**src/rtl/pipelined_main_decoder.sv**
```systemverilog
// rtl/pipelined_main_decoder.sv - decode-stage control generator with ID/EX register and mul/div stall FSM
module pipelined_main_decoder #(
   parameter int IMM_SRC_WIDTH = 3,
   parameter int ALU_OP_WIDTH  = 3,
   parameter int OP_WIDTH      = 7,
   parameter int MULDIV_CYCLES = 4
) (
   input  logic                     clk,
   input  logic                     rst,
   input  logic                     InstrValidD,
   input  logic [31:0]              InstrD,
   input  logic                     StallE,
   input  logic                     FlushE,
   output logic                     StallD,
   output logic                     ValidE,
   output logic                     RegWriteE,
   output logic [IMM_SRC_WIDTH-1:0] ImmSrcE,
   output logic                     ALUSrcE,
   output logic                     MemWriteE,
   output logic                     MemReadE,
   output logic [1:0]               ResultSrcE,
   output logic                     BranchE,
   output logic                     JumpE,
   output logic                     JalrE,
   output logic [ALU_OP_WIDTH-1:0]  ALUOpE,
   output logic                     MulDivE,
   output logic                     IllegalE
);

   localparam logic [OP_WIDTH-1:0] OP_LOAD   = OP_WIDTH'(7'b0000011);
   localparam logic [OP_WIDTH-1:0] OP_STORE  = OP_WIDTH'(7'b0100011);
   localparam logic [OP_WIDTH-1:0] OP_REG    = OP_WIDTH'(7'b0110011);
   localparam logic [OP_WIDTH-1:0] OP_IMM    = OP_WIDTH'(7'b0010011);
   localparam logic [OP_WIDTH-1:0] OP_BRANCH = OP_WIDTH'(7'b1100011);
   localparam logic [OP_WIDTH-1:0] OP_AUIPC  = OP_WIDTH'(7'b0010111);
   localparam logic [OP_WIDTH-1:0] OP_LUI    = OP_WIDTH'(7'b0110111);
   localparam logic [OP_WIDTH-1:0] OP_JALR   = OP_WIDTH'(7'b1100111);
   localparam logic [OP_WIDTH-1:0] OP_JAL    = OP_WIDTH'(7'b1101111);

   localparam logic [IMM_SRC_WIDTH-1:0] IMM_I = IMM_SRC_WIDTH'(3'b000);
   localparam logic [IMM_SRC_WIDTH-1:0] IMM_S = IMM_SRC_WIDTH'(3'b001);
   localparam logic [IMM_SRC_WIDTH-1:0] IMM_B = IMM_SRC_WIDTH'(3'b010);
   localparam logic [IMM_SRC_WIDTH-1:0] IMM_U = IMM_SRC_WIDTH'(3'b011);
   localparam logic [IMM_SRC_WIDTH-1:0] IMM_J = IMM_SRC_WIDTH'(3'b100);

   localparam logic [ALU_OP_WIDTH-1:0] ALU_ADD   = ALU_OP_WIDTH'(3'b000);
   localparam logic [ALU_OP_WIDTH-1:0] ALU_BCMP  = ALU_OP_WIDTH'(3'b001);
   localparam logic [ALU_OP_WIDTH-1:0] ALU_FUNCT = ALU_OP_WIDTH'(3'b010);
   localparam logic [ALU_OP_WIDTH-1:0] ALU_JALR  = ALU_OP_WIDTH'(3'b011);
   localparam logic [ALU_OP_WIDTH-1:0] ALU_UPPER = ALU_OP_WIDTH'(3'b100);

   localparam logic [6:0] FUNCT7_MULDIV = 7'b0000001;

   // Occupancy beyond the first EX cycle is what decode has to wait out.
   localparam logic [3:0] CNT_LOAD = 4'(MULDIV_CYCLES - 1);

   typedef struct packed {
      logic                     regwrite;
      logic [IMM_SRC_WIDTH-1:0] immsrc;
      logic                     alusrc;
      logic                     memwrite;
      logic                     memread;
      logic [1:0]               resultsrc;
      logic                     branch;
      logic                     jump;
      logic                     jalr;
      logic [ALU_OP_WIDTH-1:0]  aluop;
      logic                     muldiv;
      logic                     illegal;
   } ctrl_t;

   typedef enum logic {
      IDLE = 1'b0,
      BUSY = 1'b1
   } state_t;

   logic [OP_WIDTH-1:0] op;
   logic [6:0]          funct7;
   logic                unused_fields;

   ctrl_t  dec;
   ctrl_t  bundle_q;
   logic   valid_q;
   state_t state_q;
   state_t state_d;
   logic [3:0] cnt_q;
   logic [3:0] cnt_d;
   logic   load_en;

   assign op            = InstrD[OP_WIDTH-1:0];
   assign funct7        = InstrD[31:25];
   // funct3 and the register/immediate fields do not influence the control bundle.
   assign unused_fields = ^InstrD[24:OP_WIDTH];

   // Combinational decode table; a non-valid slot decodes as an all-zero bubble.
   always_comb begin
      dec = '0;
      if (InstrValidD) begin
         case (op)
            OP_LOAD: begin
               dec.regwrite  = 1'b1;
               dec.immsrc    = IMM_I;
               dec.alusrc    = 1'b1;
               dec.memread   = 1'b1;
               dec.resultsrc = 2'b01;
               dec.aluop     = ALU_ADD;
            end
            OP_STORE: begin
               dec.immsrc    = IMM_S;
               dec.alusrc    = 1'b1;
               dec.memwrite  = 1'b1;
               dec.aluop     = ALU_ADD;
            end
            OP_REG: begin
               dec.regwrite  = 1'b1;
               dec.aluop     = ALU_FUNCT;
               dec.muldiv    = (funct7 == FUNCT7_MULDIV);
            end
            OP_IMM: begin
               dec.regwrite  = 1'b1;
               dec.immsrc    = IMM_I;
               dec.alusrc    = 1'b1;
               dec.aluop     = ALU_FUNCT;
            end
            OP_BRANCH: begin
               dec.immsrc    = IMM_B;
               dec.branch    = 1'b1;
               dec.aluop     = ALU_BCMP;
            end
            OP_AUIPC: begin
               dec.regwrite  = 1'b1;
               dec.immsrc    = IMM_U;
               dec.alusrc    = 1'b1;
               dec.resultsrc = 2'b10;
               dec.aluop     = ALU_UPPER;
            end
            OP_LUI: begin
               dec.regwrite  = 1'b1;
               dec.immsrc    = IMM_U;
               dec.alusrc    = 1'b1;
               dec.resultsrc = 2'b00;
               dec.aluop     = ALU_UPPER;
            end
            OP_JALR: begin
               dec.regwrite  = 1'b1;
               dec.immsrc    = IMM_I;
               dec.alusrc    = 1'b1;
               dec.resultsrc = 2'b10;
               dec.jump      = 1'b1;
               dec.jalr      = 1'b1;
               dec.aluop     = ALU_JALR;
            end
            OP_JAL: begin
               dec.regwrite  = 1'b1;
               dec.immsrc    = IMM_J;
               dec.resultsrc = 2'b11;
               dec.jump      = 1'b1;
               dec.aluop     = ALU_UPPER;
            end
            default: begin
               dec.illegal   = 1'b1;
            end
         endcase
      end
   end

   assign StallD  = (state_q == BUSY);
   // A fresh instruction enters EX only when nothing of higher priority claims the edge.
   assign load_en = !FlushE && !StallE && !StallD;

   // ID/EX register: flush beats stall beats mul/div bubble beats load.
   always_ff @(posedge clk or posedge rst) begin
      if (rst) begin
         valid_q  <= 1'b0;
         bundle_q <= '0;
      end else if (FlushE) begin
         valid_q  <= 1'b0;
         bundle_q <= '0;
      end else if (StallE) begin
         valid_q  <= valid_q;
         bundle_q <= bundle_q;
      end else if (StallD) begin
         valid_q  <= 1'b0;
         bundle_q <= '0;
      end else begin
         valid_q  <= InstrValidD;
         bundle_q <= dec;
      end
   end

   // Mul/div occupancy FSM state and countdown register.
   always_ff @(posedge clk or posedge rst) begin
      if (rst) begin
         state_q <= IDLE;
         cnt_q   <= 4'd0;
      end else begin
         state_q <= state_d;
         cnt_q   <= cnt_d;
      end
   end

   // Next-state: enter BUSY when a mul/div loads, count down unfrozen cycles, leave on flush or last count.
   always_comb begin
      state_d = state_q;
      cnt_d   = cnt_q;
      case (state_q)
         IDLE: begin
            if (load_en && dec.muldiv && (MULDIV_CYCLES > 1)) begin
               state_d = BUSY;
               cnt_d   = CNT_LOAD;
            end
         end
         BUSY: begin
            if (FlushE) begin
               state_d = IDLE;
               cnt_d   = 4'd0;
            end else if (!StallE) begin
               if (cnt_q <= 4'd1) begin
                  state_d = IDLE;
                  cnt_d   = 4'd0;
               end else begin
                  cnt_d   = cnt_q - 4'd1;
               end
            end
         end
         default: begin
            state_d = IDLE;
            cnt_d   = 4'd0;
         end
      endcase
   end

   assign ValidE     = valid_q;
   assign RegWriteE  = bundle_q.regwrite;
   assign ImmSrcE    = bundle_q.immsrc;
   assign ALUSrcE    = bundle_q.alusrc;
   assign MemWriteE  = bundle_q.memwrite;
   assign MemReadE   = bundle_q.memread;
   assign ResultSrcE = bundle_q.resultsrc;
   assign BranchE    = bundle_q.branch;
   assign JumpE      = bundle_q.jump;
   assign JalrE      = bundle_q.jalr;
   assign ALUOpE     = bundle_q.aluop;
   assign MulDivE    = bundle_q.muldiv;
   assign IllegalE   = bundle_q.illegal;

endmodule

```
**config.mk**
```make
export PLATFORM = ihp-sg13g2
export DESIGN_NAME = pipelined_main_decoder
export DESIGN_NICKNAME = d
export VERILOG_FILES = /design/src/rtl/pipelined_main_decoder.sv
export SDC_FILE = /design/constraint.sdc
export NUM_CORES = 1
export LEC_CHECK = 0
export BUFFER_PORTS_ARGS = -buffer_cell sg13g2_buf_2
export CAP_MARGIN = 10
export CORE_UTILIZATION = 30
export DETAILED_ROUTE_END_ITERATION = 10
export SLEW_MARGIN = 20
export SYNTH_ARGS = -nofsm -noshare
export SYNTH_HDL_FRONTEND = slang
export SYNTH_SLANG_ARGS = --single-unit
```
**constraint.sdc**
```tcl
create_clock -name clk -period 1.3 [get_ports clk]
set_clock_uncertainty 0.2 [all_clocks]
set_input_delay 0 -clock clk [delete_from_list [all_inputs] [get_ports clk]]
set_output_delay 0 -clock clk [all_outputs]
set_load 0.005 [all_outputs]
```
==> results of run 1 <==
routing by layer:
layer | GRT usage (%) | up-vias | part of all wire [%]
Metal2 | 12.6 | 514 | 54
Metal3 | 7.53 | 24 | 43
Metal5 | 0 | - | 0
Metal4 | 0 | 0 | 2.7
Metal1 | - | 585 | -
sequential cells by signal, summed over array words and instances, names as in the netlist, 2 cells and up:
name,flops
cnt_q,4
ALUOpE,3
ImmSrcE,3
ResultSrcE,2
placed cells by master, fill, tap and decap left out, types with 4 or more instances in the layout:
master,Yosys,layout
and2_1,4,4
buf_1,2,10
dfrbpq_1,23,23
a21o_1,6,6
a22oi_1,5,5
o21ai_1,9,9
or2_1,6,6
inv_1,11,12
dlygate4sd3_1,0,18
buf_4,0,6
nand2_1,16,16
nor3_1,5,5
nand3b_1,5,5
nand3_1,5,5
buf_2,1,38
final timing paths:
| kind | slack (ns) | to |
|---|---|---|
| setup / recovery | 0.02 | StallD |
| hold / removal | 0.08 | RegWriteE |
| setup reg to reg | 0.10 | ALUOpE[2] |
| hold reg to reg | 0.08 | RegWriteE |
| max in group asynchronous | 0.30 | RegWriteE |
| min in group asynchronous | 0.30 | cnt_q[3] |
per-stage QoR:
stage | total power, mW | std cells
after global placement | 1.05 | 166
after CTS | 1.38 | 190
after floorplan | 1.01 | 123
final | 1.38 | 193
after detailed placement | 1.05 | 166
after global routing | 1.43 | 193
power groups by stage:
stage          clock, mW  combinational, mW  sequential (mW)
2_1_floorplan          0             0.0370            0.974
3_3_place_gp           0             0.0782            0.974
3_5_place_dp           0             0.0805            0.974
4_1_cts            0.310              0.114            0.962
5_1_grt            0.337              0.130            0.961
6_report           0.300              0.119            0.962
worst max-delay path, delay by kind of cell:
family,cells,cell delay (ns)
AOI/OAI and AO/OA,1,0.08
buffers and inverters,3,0.58
and+or+nand+nor,3,0.49
logic make-up after synthesis:
| group | after synthesis | share of synthesized area, % |
|---|---|---|
| AND/OR/NAND/NOR | 62 | 28.7 |
| AO/OA/AOI/OAI | 23 | 11.6 |
| flip-flops | 23 | 54.8 |
| buffers and inverters | 14 | 4.06 |
| multiplexers | 1 | 0.882 |
repair_timing:
action,4_1_cts,5_1_grt
setup buffers,0,3
endpoints found under the setup margin,0,16
hold endpoints to repair,26,0
hold buffers,18,0
gates resized for setup,0,6
cell type report:
| class | count | area [µm²] | area share (%) |
|---|---|---|---|
| clock buffers | 5 | 72.6 | 2.53 |
| clock inverters | 1 | 5.44 | 0.190 |
| inverters | 11 | 59.9 | 2.09 |
| multi-input cells | 86 | 880 | 30.7 |
| flip-flops and latches | 23 | 1130 | 39.3 |
| repair buffers | 67 | 726 | 25.3 |
==> key figures, run 1 <==
Outcome
  – Result of the run: complete, no violations

Logic synthesis
  – Nets in the synthesized netlist: 160
  – Cell types occupying the most area after synthesis: dfrbpq_1 (55%), nand2_1 (5.6%), o21ai_1 (4.0%)
  – Number of warnings printed during yosys synthesis: 1
  – Netlist cell types: 25
  – Area share of the leading cell type in the synthesized netlist: 54.8%
  – Synthesis-stage register bit count: 23
  – Synth top cells by count: dfrbpq_1 (23), nand2_1 (16), inv_1 (11)
  – Most used DFF post-synth: dfrbpq_1
  – Area of the mapped netlist: 0.00206 mm²
  – Post-Synthesis Cells: 123
  – Sequential-to-total area share from yosys stat: 54.8%
  – Dominant cell type by area after synthesis: dfrbpq_1
  – Most repeated cell in the gate-level netlist after synthesis: dfrbpq_1
  – Synthesized area per cell: 16.7 µm²

Worst hold path
  – Cells on Worst Hold Path: 2
  – Classification of the worst-slack hold path: reg -> reg
  – Critical hold path startpoint: RegWriteE

Place
  – Placed wire-length estimate: 3460 µm
  – Area after detailed placement: 0.00243 mm²
  – Input/output buffers: 37
  – Worst-case setup slack after placement: 0.150 ns
  – GPL Wtd Cong: 0.546

Setup path
  – Number of cells on the worst reg-to-reg path: 5
  – Crit path capture type: register
  – Critical path launch point: InstrD[3]
  – CP Class: in -> reg
  – Arrival time of data at the critical path endpoint: 1.15 ns
  – Slowest Stage Delay on Critical Path: 0.36 ns
  – Required time of the worst setup path: 1.17 ns
  – Crit start category: primary input
  – Most common cell type on the critical path: buf_2
  – Chain of cells forming the critical path: dlygate4sd3_1 > buf_2 > nand3b_1 > buf_2 > nor3_2 > and4_2 > a21o_1
  – CP max stage cell: dlygate4sd3_1
  – Launching point of the worst reg2reg path: StallD
  – Maximum net fanout on the critical path: 4

Timing
  – Final Setup Violations: 0
  – Worst slew pin tran: 0.226 ns
  – Number of max-slew violations in the final report: 0
  – Final cycle utilization of the critical path: 98.2%
  – Worst Hold Slack: 0.0822 ns
  – Count of final hold-check violations: 0
  – Tmin final: 1.28 ns
  – Pins over their fanout limit: 0
  – Accumulated negative setup slack: 0 ns
  – Slew margin rel.: 91.0%
  – Max Clock Freq: 783 MHz
  – Worst Slack Setup Final: 0.0228 ns

Drt
  – Count of TritonRoute iterations in the first routing pass: 4
  – Post-route Metal2 wirelength: 2560 µm
  – Total wire length: 4750 µm
  – Metal4 Routed Length: 127 µm
  – Total Metal3 wirelength after detailed routing: 2060 µm
  – Routed vias/inst: 5.82
  – DR iter-0 viols: 81
  – DRC violation count after routing: 0
  – Drt wl/cell: 24.6 µm
  – Total via count in the routed design: 1123
  – Post-detailed-route count of antenna-violating nets: 0

Layout
  – Number of antenna diodes: 0
  – Layout net count: 231
  – P&R area growth vs syn: 39.5%
  – Final standard cell area without fillers: 0.00287 mm²
  – End-of-flow core utilization: 44.1%
  – Filler cell count in the final layout: 398
  – Fraction of final layout cells sized beyond drive strength 1: 26.9%

Floorplanning
  – Number of placement rows: 21
  – Area of the core: 0.00652 mm²
  – Tap Count: 0
  – Starting density of the core: 31.6%
  – Number of ports placed on the die boundary: 56
  – Die Area: 0.0139 mm²
  – DIE HEIGHT: 118 µm
  – Width of the die: 118 µm

Global route
  – Global-route wire length before repair: 7480 µm
  – Number of antenna violations at the first check in global routing: 0
  – Total congestion overflow: 0
  – GRT Resource Usage Total: 4.87%
  – Pin count of the biggest net entering global routing: 9
  – Vias in the first global route: 1134

CTS
  – Cell at the root of the clock tree: buf_4
  – H-tree depth: 2
  – CTS tree: built
  – Sink count of the clock tree: 23
  – Clk pin slew, worst setup/hold paths: 0.04 ns
  – Total clock buffers created by CTS: 5
  – Deepest clock path buffer count: 2
  – Clock latency at the later pin of the worst-skew pair: 0.19 ns

Pwr
  – Part of the power in combinational logic: 8.6%
  – Clock Power Share: 21.7%
  – Switching power total: 0.212 mW
  – Internal: 1.17 mW
  – Net switching share of the total power: 15.4%
  – IR Drop Worst-Case VDD: 0.00270 V
  – Relative contribution of sequential cells to total power: 69.6%
  – Leakage power total: 246 nW
  – Power density normalized to cell area: 481 mW/mm²

Run
  – Max Cap Viol: 0
No activity file was read; power rests on OpenSTA's default activity.
==> run 2, diff against run 1 <==
Settings changed: SETUP_SLACK_MARGIN set to 0.15.
==> run 2 against run 1 <==
Net effect: the flow now finishes with violations (negative hold slack); clock power barely moved; cell area rose by 1.0%; non-clock buffer count fell by 1; critical path type is now reg -> reg; largest cell class unchanged; largest power group unchanged.
==> key figures, run 2 (same netlist as run 1, synthesis figures left out) <==
Outcome
  – Result of the run: finished, violations left
  – Violated checks: negative hold slack

Drt
  – Total wire length: 4740 µm (-0.21%)
  – Count of TritonRoute iterations in the first routing pass: 4 (unchanged)
  – Drt wl/cell: 24.7 µm (+0.31%)
  – Total via count in the routed design: 1111 (-1.1%)
  – Routed vias/inst: 5.79 (-0.55%)
  – Post-detailed-route count of antenna-violating nets: 0 (unchanged)
  – DRC violation count after routing: 0 (unchanged)
  – DR iter-0 viols: 125 (+54%)

Layout
  – Footprint of the multi-input gates: 905 µm² (+2.9%)
  – Register name with the most flops: cnt_q
  – Leading cell types in the layout, fill and taps excluded: buf_2 (38), dfrbpq_1 (22), dlygate4sd3_1 (19)
  – Max FFs per register: 4 (unchanged)
  – P&R area growth vs syn: 40.9%
  – Total area of sequential cells: 0.00113 mm² (+0.16%)
  – Final non-filler cell total: 192 (-0.52%)
  – Filler cell count in the final layout: 401 (+0.75%)
  – Most common cell after layout, fill and taps aside: buf_2
  – Layout net count: 230 (-0.43%)
  – Fraction of final layout cells sized beyond drive strength 1: 29.7% (+2.7 points)
  – Number of antenna diodes: 0 (unchanged)

Worst hold path
  – Critical hold path startpoint: FlushE
  – Classification of the worst-slack hold path: in -> reg

Global route
  – Total congestion overflow: 0 (unchanged)
  – Global-route wire length before repair: 7400 µm (-1.1%)
  – GRT Resource Usage Total: 4.83% (-0.037 points)
  – Vias in the first global route: 1138 (+0.35%)
  – Pin count of the biggest net entering global routing: 9 (unchanged)
  – Number of antenna violations at the first check in global routing: 0 (unchanged)

CTS
  – Clock latency at the later pin of the worst-skew pair: 0.19 ns (about the same)
  – Cell at the root of the clock tree: buf_4
  – Clk pin slew, worst setup/hold paths: 0.04 ns (about the same)
  – Sink count of the clock tree: 23 (unchanged)
  – CTS tree: built
  – Total clock buffers created by CTS: 5 (unchanged)
  – Deepest clock path buffer count: 2 (unchanged)
  – H-tree depth: 2 (unchanged)

Setup path
  – Required time of the worst setup path: 1.18 ns (about the same)
  – CP max stage cell: and4_2
  – Crit path capture type: register
  – Arrival time of data at the critical path endpoint: 0.99 ns (-0.16 ns)
  – Slowest Stage Delay on Critical Path: 0.22 ns (-0.14 ns)
  – CP Class: reg -> reg
  – Chain of cells forming the critical path: or2_2 > nor3_2 > and4_2 > a21o_1
  – Launching point of the worst reg2reg path: StallD
  – Crit start category: register
  – Maximum net fanout on the critical path: 6 (+2)
  – Critical path launch point: StallD

Floorplanning
  – Number of placement rows: 21 (unchanged)
  – Tap Count: 0 (unchanged)
  – Width of the die: 118 µm (unchanged)
  – Area of the core: 0.00652 mm² (unchanged)
  – Number of ports placed on the die boundary: 56 (unchanged)
  – DIE HEIGHT: 118 µm (unchanged)
  – Die Area: 0.0139 mm² (unchanged)
  – Starting density of the core: 31.6% (unchanged)

Timing
  – Accumulated negative setup slack: 0 ns (unchanged)
  – Slew margin rel.: 89.7% (-1.3 points)
  – Final Setup Violations: 0 (unchanged)
  – Worst Hold Slack: -0.109 ns (-0.191 ns)
  – Unrepaired setup endpoints after global routing: true
  – Final cycle utilization of the critical path: 86.0% (-12 points)
  – Tmin final: 1.12 ns (-0.159 ns)
  – Number of max-slew violations in the final report: 0 (unchanged)
  – Max Clock Freq: 895 MHz (+14%)
  – Count of final hold-check violations: 11 (+11)
  – Worst slew pin tran: 0.258 ns (+0.0321 ns)
  – Pins over their fanout limit: 0 (unchanged)

Place
  – Input/output buffers: 37 (unchanged)
  – Inst Count DP: 166 (unchanged)
  – Placed wire-length estimate: 3460 µm (unchanged)
  – GPL Wtd Cong: 0.546 (unchanged)

Pwr
  – Leakage power total: 243 nW (-1.1%)
  – Power density normalized to cell area: 476 mW/mm² (-1.0%)
  – IR Drop Worst-Case VDD: 0.00262 V (-3.0%)

Run
  – Max Cap Viol: 0 (unchanged)
## run 2: final cells by class
type	count	area share, %
Clock buffer	5	2.50
Multi-Input combinational cell	86	31.2
Sequential cell	23	38.9
Timing Repair Buffer	66	25.1
Inverter	11	2.07
Clock inverter	1	0.188
## run 2: worst max-delay path: cells and delay by family, from the launching register on
kind,cells,cell delay (ns)
and+or+nand+nor,3,0.53
DFF,1,0.20
AOI/OAI and AO/OA,1,0.08
## run 2: per-layer routing
metal	wire length [µm]	part of all wire, %	track usage [%]	vias to the layer above
Metal1	-	-	-	582
Metal4	121	2.6	0	0
Metal5	0	0	0	-
Metal3	2080	44	7.66	19
Metal2	2530	54	12.2	510
## run 2: worst paths after layout
| kind | slack (ns) | end | cells past startpoint |
|---|---|---|---|
| max in group asynchronous | 0.30 | RegWriteE | 4 |
| worst max-delay path | 0.18 | StallD | 4 |
| worst max register to register | 0.18 | StallD | 4 |
| min in group asynchronous | 0.30 | cnt_q[3] | 3 |
| worst min-delay path | -0.11 | cnt_q[0] | 3 |
| worst min register to register | 0.08 | RegWriteE | 2 |
## run 2: per-stage QoR
step / setup slack, ns / instance area, µm² / total power, mW / utilization, % / hold WS [ns]
final: 0.182 / 2900 / 1.38 / 44.5 / -0.109
after global routing: 0.139 / 2900 / 1.43 / 44.5 / -0.119
after CTS: 0.155 / 2810 / 1.38 / 43.1 / -0.211
after detailed placement: 0.150 / 2430 / 1.05 / 37.4 / -0.00424
after global placement: 0.161 / 2430 / 1.05 / 37.4 / -0.00239
after floorplan: 0.202 / 2060 / 1.01 / - / -0.119
## run 2: what timing repair did
action                                 4_1_cts  5_1_grt
gates cloned                                 0        0
setup endpoints to repair                    1       19
endpoints found under the hold margin       26       15
gates resized for setup                      0       11
hold buffers                                17        2
pin swaps                                    1        4
setup buffers                                1        0
## run 2: power breakdown
part           internal [mW]  switching [mW]
clock network          0.144           0.154
registers              0.959         0.00259
logic                 0.0653          0.0548
total                   1.17           0.212
